### config.mk
export PLATFORM = asap7
export DESIGN_NAME = vm2002_coin_unit
export DESIGN_NICKNAME = d
export VERILOG_FILES = /design/src/rtl/vm2002_coin_unit.sv
export SDC_FILE = /design/constraint.sdc
export NUM_CORES = 1
export LEC_CHECK = 0
export BUFFER_PORTS_ARGS = -buffer_cell BUFx4_ASAP7_75t_R
export CAP_MARGIN = 10
export CORE_ASPECT_RATIO = 0.75
export CORE_MARGIN = 1
export CORE_UTILIZATION = 38
export CORNER = TC
export CTS_BUF_LIST = BUFx16f_ASAP7_75t_R
export CTS_CLUSTER_SIZE = 25
export DETAILED_ROUTE_END_ITERATION = 10
export GPL_TIMING_DRIVEN = 0
export PLACE_DENSITY = 0.54
export SETUP_SLACK_MARGIN = 10.0
export SLEW_MARGIN = 0
export SYNTH_ARGS = -nofsm -noshare
export SYNTH_HDL_FRONTEND = slang
export SYNTH_SLANG_ARGS = --single-unit
### constraint.sdc
# times in ps, capacitances in fF
create_clock -name clk -period 1010 [get_ports clk]
set_clock_uncertainty 10 [all_clocks]
set_input_delay 0 -clock clk [delete_from_list [all_inputs] [get_ports clk]]
set_output_delay 0 -clock clk [all_outputs]
set_load 3 [all_outputs]
### src/rtl/vm2002_coin_unit.sv
// Coin-handling stage for the vm2002 vending controller.
// Collects coins into a credit, arbitrates purchase/timeout/cancel, and pays out change greedily.
module vm2002_coin_unit #(
  parameter int TIMEOUT_CYCLES = 1000,
  parameter int CREDIT_W       = 10,
  parameter int MAX_CREDIT     = 500
) (
  input  logic                clk,
  input  logic                hrst,
  input  logic                srst,
  input  logic                insert_coins,
  input  logic                select,
  input  logic [CREDIT_W-1:0] cost,
  input  logic                coin_valid,
  input  logic [1:0]          coin_type,
  output logic                coin_accept,
  output logic                coin_reject,
  output logic [CREDIT_W-1:0] credit,
  output logic                timeout,
  output logic                insufficient_amount,
  output logic                vend,
  output logic                change_valid,
  output logic [1:0]          change_coin,
  input  logic                change_ready,
  output logic                change_done,
  output logic                busy
);

  typedef enum logic [1:0] {S_IDLE, S_COLLECT, S_CHANGE} state_e;

  localparam int TIMER_W = (TIMEOUT_CYCLES > 2) ? $clog2(TIMEOUT_CYCLES) : 1;
  localparam logic [TIMER_W-1:0]  TIMER_LAST = TIMER_W'(TIMEOUT_CYCLES - 1);
  localparam logic [CREDIT_W-1:0] NICKEL     = CREDIT_W'(5);
  localparam logic [CREDIT_W:0]   CREDIT_CAP = (CREDIT_W+1)'(MAX_CREDIT);

  function automatic logic [CREDIT_W-1:0] coin_value(input logic [1:0] t);
    case (t)
      2'b00:   return CREDIT_W'(5);
      2'b01:   return CREDIT_W'(10);
      2'b10:   return CREDIT_W'(25);
      default: return CREDIT_W'(100);
    endcase
  endfunction

  function automatic logic [1:0] largest_coin(input logic [CREDIT_W-1:0] c);
    if (c >= CREDIT_W'(100))     return 2'b11;
    else if (c >= CREDIT_W'(25)) return 2'b10;
    else if (c >= CREDIT_W'(10)) return 2'b01;
    else                         return 2'b00;
  endfunction

  state_e              state_q, state_d;
  logic [CREDIT_W-1:0] credit_q, credit_d;
  logic [TIMER_W-1:0]  timer_q, timer_d;
  logic coin_accept_q, coin_accept_d;
  logic coin_reject_q, coin_reject_d;
  logic timeout_q, timeout_d;
  logic insufficient_q, insufficient_d;
  logic vend_q, vend_d;
  logic change_done_q, change_done_d;

  logic [CREDIT_W:0]   coin_sum;
  logic [1:0]          pay_coin;
  logic [CREDIT_W-1:0] pay_rem;

  assign coin_sum = {1'b0, credit_q} + {1'b0, coin_value(coin_type)};
  assign pay_coin = largest_coin(credit_q);
  assign pay_rem  = credit_q - coin_value(pay_coin);

  // NOTE: every variable gets a default before the case so no path can infer a latch.
  always_comb begin
    state_d        = state_q;
    credit_d       = credit_q;
    timer_d        = timer_q;
    coin_accept_d  = 1'b0;
    coin_reject_d  = 1'b0;
    timeout_d      = 1'b0;
    insufficient_d = 1'b0;
    vend_d         = 1'b0;
    change_done_d  = 1'b0;

    case (state_q)
      S_IDLE: begin
        coin_reject_d = coin_valid;
        if (insert_coins) begin
          state_d = S_COLLECT;
          timer_d = '0;
        end
      end

      S_COLLECT: begin
        if (srst || timer_q == TIMER_LAST) begin
          // Cancel and inactivity share the refund path; nothing to refund skips CHANGE.
          timeout_d     = !srst;
          coin_reject_d = coin_valid;
          timer_d       = '0;
          if (credit_q == '0) begin
            change_done_d = 1'b1;
            state_d       = S_IDLE;
          end else begin
            state_d = S_CHANGE;
          end
        end else if (select && credit_q >= cost) begin
          vend_d        = 1'b1;
          coin_reject_d = coin_valid;
          credit_d      = credit_q - cost;
          timer_d       = '0;
          state_d       = (credit_q != cost) ? S_CHANGE : S_IDLE;
        end else if (select) begin
          insufficient_d = 1'b1;
          coin_reject_d  = coin_valid;
          timer_d        = '0;
        end else if (coin_valid && coin_sum <= CREDIT_CAP) begin
          coin_accept_d = 1'b1;
          credit_d      = coin_sum[CREDIT_W-1:0];
          timer_d       = '0;
        end else begin
          coin_reject_d = coin_valid;
          timer_d       = timer_q + 1'b1;
        end
      end

      S_CHANGE: begin
        coin_reject_d = coin_valid;
        // A sub-nickel leftover (odd cost) cannot be paid out and is forfeited.
        if (credit_q < NICKEL || (change_ready && pay_rem < NICKEL)) begin
          credit_d      = '0;
          change_done_d = 1'b1;
          state_d       = S_IDLE;
        end else if (change_ready) begin
          credit_d = pay_rem;
        end
      end

      default: state_d = S_IDLE;
    endcase
  end

  // NOTE: sequential state uses non-blocking assignments so all flops update together.
  always_ff @(posedge clk) begin
    if (hrst) begin
      state_q        <= S_IDLE;
      credit_q       <= '0;
      timer_q        <= '0;
      coin_accept_q  <= 1'b0;
      coin_reject_q  <= 1'b0;
      timeout_q      <= 1'b0;
      insufficient_q <= 1'b0;
      vend_q         <= 1'b0;
      change_done_q  <= 1'b0;
    end else begin
      state_q        <= state_d;
      credit_q       <= credit_d;
      timer_q        <= timer_d;
      coin_accept_q  <= coin_accept_d;
      coin_reject_q  <= coin_reject_d;
      timeout_q      <= timeout_d;
      insufficient_q <= insufficient_d;
      vend_q         <= vend_d;
      change_done_q  <= change_done_d;
    end
  end

  assign coin_accept         = coin_accept_q;
  assign coin_reject         = coin_reject_q;
  assign credit              = credit_q;
  assign timeout             = timeout_q;
  assign insufficient_amount = insufficient_q;
  assign vend                = vend_q;
  assign change_done         = change_done_q;
  assign change_valid        = (state_q == S_CHANGE) && (credit_q >= NICKEL);
  assign change_coin         = pay_coin;
  assign busy                = (state_q != S_IDLE);

endmodule

# Yosys cells after proc, flatten, opt, wreduce, memory -nomap -nowiden
# Cells that the tools add are included.
classes:
  n_mux: 37
  eq_ne: 15
  n_lt_le_gt_ge: 8
  n_reduce_logical: 22
  bitwise: 2
  n_addsub: 4
op_table:
  columns: ["operator", "n"]
  rows:
  - ["$mux W10", 11]
  - ["$pmux W7 S3", 2]
  - ["$pmux W10 S2", 2]
  - ["$lt A10 B3 Y1 const B", 2]
  - ["$sub A10 B10 Y10", 2]
  - ["$mux W2", 8]
  - ["$ne A3 B3 Y1 const B", 4]
  - ["$add A10 B10 Y11", 1]
  - ["$le A11 B9 Y1 const B", 1]
  - ["$mux W1", 11]
  - ["$add A10 B1 Y10 const B", 1]
  - ["$eq A10 B10 Y1 const B", 1]
  - ["$ge A10 B10 Y1", 1]
  - ["$ge A10 B3 Y1 const B", 1]
  - ["$ge A10 B4 Y1 const B", 1]
  - ["$ge A10 B5 Y1 const B", 1]
  - ["$ge A10 B7 Y1 const B", 1]
  - ["$logic_not A10 Y1", 1]
  - ["$ne A10 B10 Y1", 1]
  - ["$eq A2 B1 Y1 const B", 3]
  - ["$eq A2 B2 Y1 const B", 3]
  - ["$logic_not A2 Y1", 3]
  - ["$ne A2 B2 Y1 const B", 3]
  - ["$pmux W2 S3", 1]
  - ["other kinds (13)", 22]
word_totals:
  register_bits: 28
  elab_cells: 97
  inputBits: 19

# Depth between registers and ports, before layout
# Gate-level depths: netlist (run 1).
logic_depth:
  depth_word: 12
  depth_mapped: 16
  ltp_nobuf: 14

# Worst setup path before layout (run 1)
# Ideal clock, no wire load.
synth_path:
  path_type: "reg-to-reg"
  start: "register credit_q[1] (netlist: credit[1])"
  end: "register credit_q[7] (netlist: credit[7])"
  setup_slack_ps: 453.9
  synth_period_minus_slack_ps: 556.1
  arrival_time_ps: 525.7
  required_time_ps: 979.5
  path_stages_with_launch: 17
  cell_sequence: "DFFHQNx1 > BUFx2 > NOR2x1 > AO32x1 > OR3x1 > OA21x2 > AO21x1 > AO32x1 > FAx1 > OR2x2 > OA211x2 > INVx1 > AO21x1 > AOI22x1 > BUFx2 > AO21x1 > AND4x2"
synth_between:
  elab_chain_cells: 12
  word_cells_on_any_way: 32
synth_rtl:
  columns: ["item", "line", "rtl"]
  rows:
  - ["from (decl)", "53", "logic [CREDIT_W-1:0] credit_q, credit_d;"]
  - ["from (signal assigned)", "153", "credit_q <= credit_d;"]
  - ["$ge A10 B4 Y1", "48", "else if (c >= CREDIT_W'(10)) return 2'b01;"]
  - ["$mux W1", "48", null]
  - ["$mux W2", "47", "else if (c >= CREDIT_W'(25)) return 2'b10;"]
  - ["$mux W2", "46", "if (c >= CREDIT_W'(100)) return 2'b11;"]
  - ["$eq A2 B2 Y1 (tied with other cells)", "37", "case (t)"]
  - ["$pmux W7 S3", "37", null]
  - ["$sub A10 B10 Y10", "68", "assign pay_rem = credit_q - coin_value(pay_coin);"]
  - ["$lt A10 B3 Y1", "126", "if (credit_q < NICKEL || (change_ready && pay_rem < NICKEL)) begin"]
  - ["$logic_and A1 B1 Y1", "126", null]
  - ["$logic_or A1 B1 Y1", "126", null]
  - ["$ne A3 B3 Y1 (no line) / $mux W10 (equally long branches)", null, null]
  - ["$reduce_and A5 Y1 (no line) / $pmux W10 S2 (equally long branches)", null, null]
# Parallel ways exist; a longest one is shown, timed or not. The select of a mux whose other input is x is not followed.
# A chain may end at the register's enable or synchronous reset.

# Final worst setup path (run 1)
layout_path:
  start: "register credit_q[1] (netlist: credit[1])"
  end: "register credit_q[6] (netlist: credit[6])"
# Same word-level chain as after synthesis.

==> results of run 1 <==
[flip-flops by register name, summed over array words and instances, names as in the netlist]
name,cells
state_q,2
credit,10
timer_q,10
insufficient_amount,1
coin_accept,1
change_done,1
timeout,1
coin_reject,1
vend,1
[area by class of cell]
cell class / instances / area share (%)
plain buffers: 28 / 3.97
clock buffers: 3 / 1.61
clock inverters: 1 / 0.122
inverters: 45 / 3.32
multi-input cells: 351 / 66.7
flip-flops and latches: 28 / 13.7
well taps: 74 / 3.61
repair buffers: 44 / 7.02
[through the flow]
stage | std cells | hold slack [ps]
3_3_place_gp | 560 | 13.6
5_1_grt | 574 | 5.07
2_1_floorplan | 452 | -14.3
6_report | 574 | 4.22
3_5_place_dp | 560 | 13.9
4_1_cts | 574 | 3.35
[repair_timing]
| action | CTS | global route |
|---|---|---|
| setup buffers | 0 | 0 |
| hold endpoints to repair | 6 | 0 |
| hold buffers | 10 | 0 |
[metal layers]
metal | vias to the layer above | GRT usage, %
M1 | 1715 | -
M2 | 2505 | 23.1
M3 | 269 | 16.0
M4 | 24 | 1.77
M5 | 0 | 0.763
M6 | 0 | 0
M7 | - | 0
[tightest hold or removal path, delay by kind of cell]
kind	cells	cell delay, ps
and+or+nand+nor	2	42
buffers and inverters	1	22
[cells in the final DEF, fill, tap and decap left out, drive strengths merged, types with 2 or more instances in the layout]
master  count
AND2       27
AND3       27
AND4       13
AND5        2
AO21       47
AO211       2
AO22        3
AO221       5
AO31        3
AO32        9
AO33        4
AOI21       9
AOI211      5
AOI22       6
BUF        75
DFFHQN     28
FA          5
INV        46
MAJ         5
NAND2      31
NAND3       7
NOR2       10
OA21       15
OA211      16
OA221       2
OA31        2
OAI21       7
OR2        13
OR3        25
OR4        14
XNOR2      18
XOR2       16
[logic make-up (layout without fill, tap and decap cells)]
kind of cell / Yosys count / in the layout / share of synthesized area, %
buffers and inverters: 73 / 121 / 8.32
and+or+nand+nor: 170 / 170 / 31.3
DFF: 28 / 28 / 15.6
xor gates and xnor gates: 34 / 34 / 10.4
AOI/OAI and AO/OA: 137 / 137 / 31.1
adders and majority gates: 10 / 10 / 3.20
[worst paths after layout]
| check | start | endpoint | slack (ps) | depth (start not counted) |
|---|---|---|---|---|
| setup / recovery | credit[1] | credit[6] | 393 | 15 |
| hold / removal | insert_coins | state_q[0] | 4 | 3 |
| setup reg to reg | credit[1] | credit[6] | 393 | 15 |
| hold reg to reg | timer_q[8] | timer_q[8] | 61 | 2 |
[where the power goes]
group          total, mW  internal, mW  leakage [nW]  switching, mW
logic             0.0844        0.0417          50.2         0.0426
registers         0.0365        0.0352          6.17        0.00126
clock network     0.0336        0.0211          1.61         0.0126
total              0.154        0.0980          57.9         0.0564
==> results.json, run 1 <==
{
  "status": "completed",
  "portBuffers": 34,
  "setup_tns_ps": 0,
  "antennaDiodeCount": 0,
  "dp_hpwl_um": 1080,
  "synth_cells": 452,
  "grtUsageTotal_pct": 8.58,
  "syn2layout_area_growth_pct": 14.1,
  "drt_iter0_markers": 94,
  "cts_made_buffers": 3,
  "fmax_mhz": 1620,
  "cellLeakagePower_nw": 57.9,
  "worstSetupPathType": "reg2reg",
  "yosysSeqAreaShare_pct": 15.6,
  "fillCellCount": 722,
  "synth_most_common_cell": "AO21x1",
  "die_area_um2": 189,
  "grt_pass1_vias": 4038,
  "critical_path.top_delay_family": "compound AO/OA/AOI/OAI gates",
  "clk-insertion-delay-late_ps": 38,
  "design_area_um2": 59.8,
  "async_flop_share_pct": 0,
  "grt_max_degree": 17,
  "grt_pass1_wl_um": 2110,
  "fin_crit_sh_pct": 61.1,
  "cts_resized": 0,
  "setup_violations": 0,
  "relSlewSlack_pct": 71.0,
  "cellPowerDensity_nw_per_um2": 2580,
  "p_total_mw": 0.154,
  "yosys_warnings": 1,
  "m3_wirelength_um": 613,
  "wire_per_inst_um": 2.40,
  "synth_common_cells": "AO21x1, INVx1, NAND2x1",
  "nets": 525,
  "setup_slack_ps": 393,
  "period_minus_slack_ps": 617,
  "synth_top_cell_by_area": "DFFHQNx1",
  "multiInputGateArea_um2": 39.9,
  "highest_layer": "M5",
  "wirelength_m2_um": 625,
  "postSynthAreaPerCell_um2": 0.116,
  "finish.utilization_pct": 44.3,
  "via_count": 4513,
  "synth_top_area_share_pct": 15.6,
  "die_x_um": 15.6,
  "start_util_pct": 38.9,
  "place_congestion": 0.581,
  "syn_nets": 476,
  "startpoint_type": "flip-flop",
  "num_rows": 37,
  "path_buf_inv": 3,
  "cts_tree": "done",
  "slew_viol_final": 0,
  "core_area_um2": 135,
  "critPathCaptureType": "flip-flop",
  "synth-seq-cells": 28,
  "finalHoldViolations": 0,
  "cp_max_fo": 10,
  "dp_slack_ps": 397,
  "fp.dieH_um": 12.2,
  "clk_pin_slew_ps": 13,
  "drive_gt1_share_pct": 41.4,
  "critPathArrivalTime_ps": 634,
  "via_per_inst": 7.86,
  "path_cells": "BUFx2 > NOR2x1 > AO32x1 > OR3x1 > OA21x2 > AO21x1 > AO32x1 > FAx1 > INVx1 > AND5x1 > AO21x1 > AOI22x1 > BUFx2 > NAND2x2 > OA211x2",
  "slowest_delay_ps": 85,
  "maxCapViolations": 0,
  "syn_area_um2": 52.4,
  "register_area_um2": 8.16,
  "cts_buffer_depth": 2,
  "route.m4.wl_um": 122,
  "rsz0062_at_grt": "no",
  "ios": 39,
  "drtAntennaViolNets": 0,
  "cts_sinks": 28,
  "drt_wl_total_um": 1380,
  "cts-root-buf": "BUFx16f",
  "drc_errors": 0,
  "slowest_stage": "DFFHQNx1",
  "synthFlopType": "DFFHQNx1",
  "ir_drop_mv": 0.930,
  "synth.distinct_cells": 48,
  "htree_levels": 1,
  "tightest_slew_ps": 92.9,
  "min_path_type": "in2reg",
  "worstPathRequired_ps": 1026,
  "synth_top_cells_by_area": "DFFHQNx1, AO21x1, XNOR2x2",
  "overflow": 0,
  "firstDrtPassIters": 4,
  "placed_area_um2": 58.0
}
Note: power is estimated with default switching activity, not from simulation.
==> run 2, diff against run 1 <==
==> constraint.sdc (replaced) <==
# times in ps, capacitances in fF
create_clock -name clk -period 620 [get_ports clk]
set_clock_uncertainty 10 [all_clocks]
set_input_delay 0 -clock clk [delete_from_list [all_inputs] [get_ports clk]]
set_output_delay 0 -clock clk [all_outputs]
set_load 3 [all_outputs]
==> run 2 against run 1 <==
Wire length did not move. Core utilization rose by 0.24 points. Clock power is 64% higher. Cell area is 0.54% higher. Critical path type unchanged. Via count is 0.40% lower. First-iteration DRC count down 4.3%. Highest routed layer unchanged. Sequential power up 63%.
==> results.json, run 2 (same netlist as run 1, synthesis figures left out) <==
{
  "finalHoldViolations": 0,
  "ir_drop_mv": 1.52,
  "p_total_mw": 0.253,
  "cellLeakagePower_nw": 58.7,
  "portBuffers": 34,
  "fmax_mhz": 1690,
  "setup_tns_ps": 0,
  "grt_pass1_wl_um": 2110,
  "cts_tree": "done",
  "place_congestion": 0.581,
  "period_minus_slack_ps": 591,
  "clk-insertion-delay-late_ps": 38,
  "slowest_stage": "FAx1",
  "drt_iter0_markers": 90,
  "drt_wl_total_um": 1380,
  "htree_levels": 1,
  "critPathArrivalTime_ps": 607,
  "drtAntennaViolNets": 0,
  "num_rows": 37,
  "drive_gt1_share_pct": 42.3,
  "cellPowerDensity_nw_per_um2": 4200,
  "maxCapViolations": 0,
  "grt_pass1_vias": 4038,
  "cts-root-buf": "BUFx16f",
  "die_x_um": 15.6,
  "dp_hpwl_um": 1080,
  "final_common_cell": "AO21x1",
  "cts_sinks": 28,
  "grt_max_degree": 17,
  "worstPathRequired_ps": 636,
  "nets": 528,
  "r2r-start": "credit[3]",
  "min_path_type": "in2reg",
  "final_cell_mix": "AO21x1, INVx1, BUFx4",
  "via_count": 4495,
  "critPathCaptureType": "flip-flop",
  "slowest_delay_ps": 65,
  "overflow": 0,
  "ios": 39,
  "status": "completed",
  "startpoint_type": "flip-flop",
  "fillCellCount": 720,
  "antennaDiodeCount": 0,
  "placed_area_um2": 58.0,
  "path_cells": "BUFx2 > INVx1 > OA21x2 > OR3x1 > OA21x2 > AO21x1 > AO32x1 > FAx1 > INVx1 > AND5x1 > AO21x1 > AOI22x1 > BUFx2 > NAND2x2 > OA211x2",
  "critical_path.top_delay_family": "compound AO/OA/AOI/OAI gates",
  "grtUsageTotal_pct": 8.58,
  "syn2layout_area_growth_pct": 14.7,
  "hp-start": "insert_coins",
  "crit_start": "credit[3]",
  "relSlewSlack_pct": 71.8,
  "fin_crit_sh_pct": 95.3,
  "cp_max_fo": 10,
  "core_area_um2": 135,
  "fp.dieH_um": 12.2,
  "design_area_um2": 60.1,
  "wire_per_inst_um": 2.38,
  "worstSetupPathType": "reg2reg",
  "die_area_um2": 189,
  "start_util_pct": 38.9,
  "tightest_slew_ps": 90.1,
  "firstDrtPassIters": 3,
  "setup_violations": 0,
  "rsz0062_at_grt": "no",
  "clk_pin_slew_ps": 13,
  "cts_made_buffers": 3,
  "slew_viol_final": 0,
  "drc_errors": 0,
  "cts_buffer_depth": 2,
  "via_per_inst": 7.79,
  "path_buf_inv": 4
}
[run 2: metal layers]
layer	wire length, um	GRT usage [%]
M2	623	23.1
M3	612	16.0
M6	0	0
M5	16	0.763
M7	0	0
M4	124	1.77
[run 2: report_power, final]
group	internal [mW]	switching, mW
Clock	0.0343	0.0206
Combinational	0.0684	0.0699
Sequential	0.0575	0.00192
Total	0.160	0.0925
[run 2: area by class of cell]
| type | instances | area, um2 | area share (%) |
|---|---|---|---|
| Clock inverter | 1 | 0.0729 | 0.121 |
| Buffer | 28 | 2.39 | 3.98 |
| Timing Repair Buffer | 47 | 4.46 | 7.42 |
| Multi-Input combinational cell | 351 | 39.9 | 66.3 |
| Clock buffer | 3 | 0.962 | 1.60 |
| Sequential cell | 28 | 8.19 | 13.6 |
| Tap cell | 74 | 2.16 | 3.59 |
| Inverter | 45 | 2.00 | 3.32 |
[run 2: worst min-delay path: stages]
cell and delay (ps):
BUFx4 22, OR2x2 24, AND4x1 17
[run 2: per-stage QoR]
step / utilization (%) / worst slack [ps] / std cells / hold WS [ps]
after global placement: 43.0 / 5.44 / 560 / 13.6
after floorplan: - / 63.9 / 452 / -14.3
after CTS: 44.3 / 17.3 / 574 / 3.35
final: 44.6 / 29.1 / 577 / 4.26
after detailed placement: 43.0 / 6.52 / 560 / 13.9
after global routing: 44.6 / 12.6 / 577 / 5.07
[run 2: repair_timing]
item	CTS	global route
resized for setup	1	3
hold endpoints to repair	6	0
hold buffers	10	0
endpoints found under the setup margin	1	9
pin swaps	0	1
setup buffers	0	3
[run 2: path summary, 6_finish.rpt]
kind / to / slack [ps] / cells past startpoint
hold reg to reg: timer_q[8] / 61 / 2
setup reg to reg: credit[2] / 29 / 15
setup / recovery: credit[2] / 29 / 15
hold / removal: state_q[0] / 4 / 3
==> run 3, diff against run 2 <==
--- a/config.mk
+++ b/config.mk
@@ -7,7 +7,6 @@
 export LEC_CHECK = 0
 export BUFFER_PORTS_ARGS = -buffer_cell BUFx4_ASAP7_75t_R
 export CAP_MARGIN = 10
-export CORE_ASPECT_RATIO = 0.75
 export CORE_MARGIN = 1
 export CORE_UTILIZATION = 38
 export CORNER = TC
==> run 3 against run 2 <==
Maximum frequency decreased by 0.30%. Non-clock buffer count decreased by 4. Combinational power about the same. Core utilization decreased by 0.15 points. Setup slack got worse by 1.8 ps. Sequential share of layout area about the same. Die area decreased by 0.26%. Clock-buffer cell count unchanged. Critical path type unchanged. Highest routed layer unchanged.
==> results.json, run 3 (same netlist as run 1, synthesis figures left out) <==
{
  "status": "completed",
  "cellLeakagePower_nw": 58.2,
  "cts_tree": "done",
  "drt_iter0_markers": 121,
  "cts_buffer_depth": 2,
  "firstDrtPassIters": 3,
  "worstSetupPathType": "reg2reg",
  "highest_layer": "M5",
  "core_area_um2": 135,
  "rrSetupSlack_ps": 27,
  "die_x_um": 13.7,
  "ios": 39,
  "m3_wirelength_um": 637,
  "maxCapViolations": 0,
  "crit_start": "credit[2]",
  "portBuffers": 34,
  "slew_viol_final": 0,
  "cellPowerDensity_nw_per_um2": 4170,
  "finalHoldViolations": 0,
  "fmax_mhz": 1690,
  "rsz0062_at_grt": "no",
  "hp-start": "select",
  "cts_made_buffers": 3,
  "overflow": 0,
  "drtAntennaViolNets": 0,
  "setup_violations": 0,
  "nets": 524,
  "dp_hpwl_um": 1050,
  "drive_gt1_share_pct": 42.1,
  "fillCellCount": 740,
  "wire_per_inst_um": 2.31,
  "drc_errors": 0,
  "drt_wl_total_um": 1350,
  "whs_ps": 1.73,
  "syn2layout_area_growth_pct": 14.8,
  "grt_pass1_wl_um": 2090,
  "cts-root-buf": "BUFx16f",
  "clk-insertion-delay-late_ps": 39,
  "num_rows": 43,
  "htree_levels": 1,
  "r2r-start": "credit[2]",
  "final_cell_mix": "AO21x1, INVx1, BUFx4",
  "final_common_cell": "AO21x1",
  "fp.dieH_um": 13.7,
  "fin_crit_sh_pct": 95.6,
  "wirelength_m2_um": 608,
  "cts_sinks": 28,
  "period_minus_slack_ps": 593,
  "register_area_um2": 8.19,
  "start_util_pct": 38.7,
  "critPathCaptureType": "flip-flop",
  "tightest_slew_ps": 92.7,
  "critPathArrivalTime_ps": 609,
  "relSlewSlack_pct": 71.0,
  "multiInputGateArea_um2": 39.9,
  "startpoint_type": "flip-flop",
  "worstPathRequired_ps": 636,
  "route.m4.wl_um": 90,
  "place_congestion": 0.572,
  "grtUsageTotal_pct": 8.44,
  "antennaDiodeCount": 0,
  "die_area_um2": 189,
  "cp_max_fo": 10,
  "min_path_type": "in2reg",
  "grt_pass1_vias": 3982,
  "clk_pin_slew_ps": 13,
  "setup_tns_ps": 0,
  "via_per_inst": 7.58,
  "grt_max_degree": 17,
  "via_count": 4434,
  "ir_drop_mv": 1.67
}
[run 3: worst paths after layout]
kind,cells after the start,to
setup reg to reg,15,credit[1]
hold / removal,3,insufficient_amount
hold reg to reg,2,timer_q[8]
setup / recovery,15,credit[1]
[run 3: layout make-up]
| cell class | count | area share (%) |
|---|---|---|
| Multi-Input combinational cell | 351 | 66.3 |
| Sequential cell | 28 | 13.6 |
| Timing Repair Buffer | 43 | 6.88 |
| Tap cell | 86 | 4.17 |
| Buffer | 28 | 3.97 |
| Inverter | 45 | 3.34 |
| Clock buffer | 3 | 1.60 |
| Clock inverter | 1 | 0.121 |
[run 3: timing repair]
item	CTS	global route
hold buffers	8	0
setup buffers	0	1
gates resized for setup	1	4
setup endpoints to repair	8	9
hold endpoints to repair	6	0
[run 3: metal layers]
layer | up-vias | global-route usage [%]
M1 | 1712 | -
M2 | 2480 | 22.1
M3 | 227 | 16.5
M4 | 15 | 0.874
M5 | 0 | 1.17
M6 | 0 | 0
M7 | - | 0
[run 3: worst max-delay path, cell delays in order, from the launching register on]
cell	delay, ps
DFFHQNx2	79
BUFx6f	33
NOR2x1	11
AO32x1	33
OR3x1	39
OA21x2	29
AO21x1	21
AO32x1	37
FAx1	64
INVx1	19
AND5x1	44
AO21x1	32
AOI22x1	21
BUFx2	40
NAND2x2	27
OA211x2	32
[run 3: report_power, final]
part / total, mW / switching, mW / internal [mW]
registers: 0.0592 / 0.00174 / 0.0574
logic: 0.138 / 0.0696 / 0.0680
clock network: 0.0541 / 0.0198 / 0.0343
total: 0.251 / 0.0912 / 0.160
[run 3: per-stage QoR]
| step | setup slack [ps] | utilization [%] | instances | total power, mW | instance area, um2 |
|---|---|---|---|---|---|
| final | 27.3 | 44.4 | 585 | 0.251 | 60.2 |
| after global routing | 14.3 | 44.4 | 585 | 0.259 | 60.2 |
| after CTS | 16.2 | 44.3 | 584 | 0.251 | 60.0 |
| after detailed placement | 4.47 | 43.1 | 572 | 0.196 | 58.4 |
| after global placement | 8.13 | 43.1 | 572 | 0.196 | 58.4 |
| after floorplan | 63.9 | - | 452 | 0.174 | 52.4 |
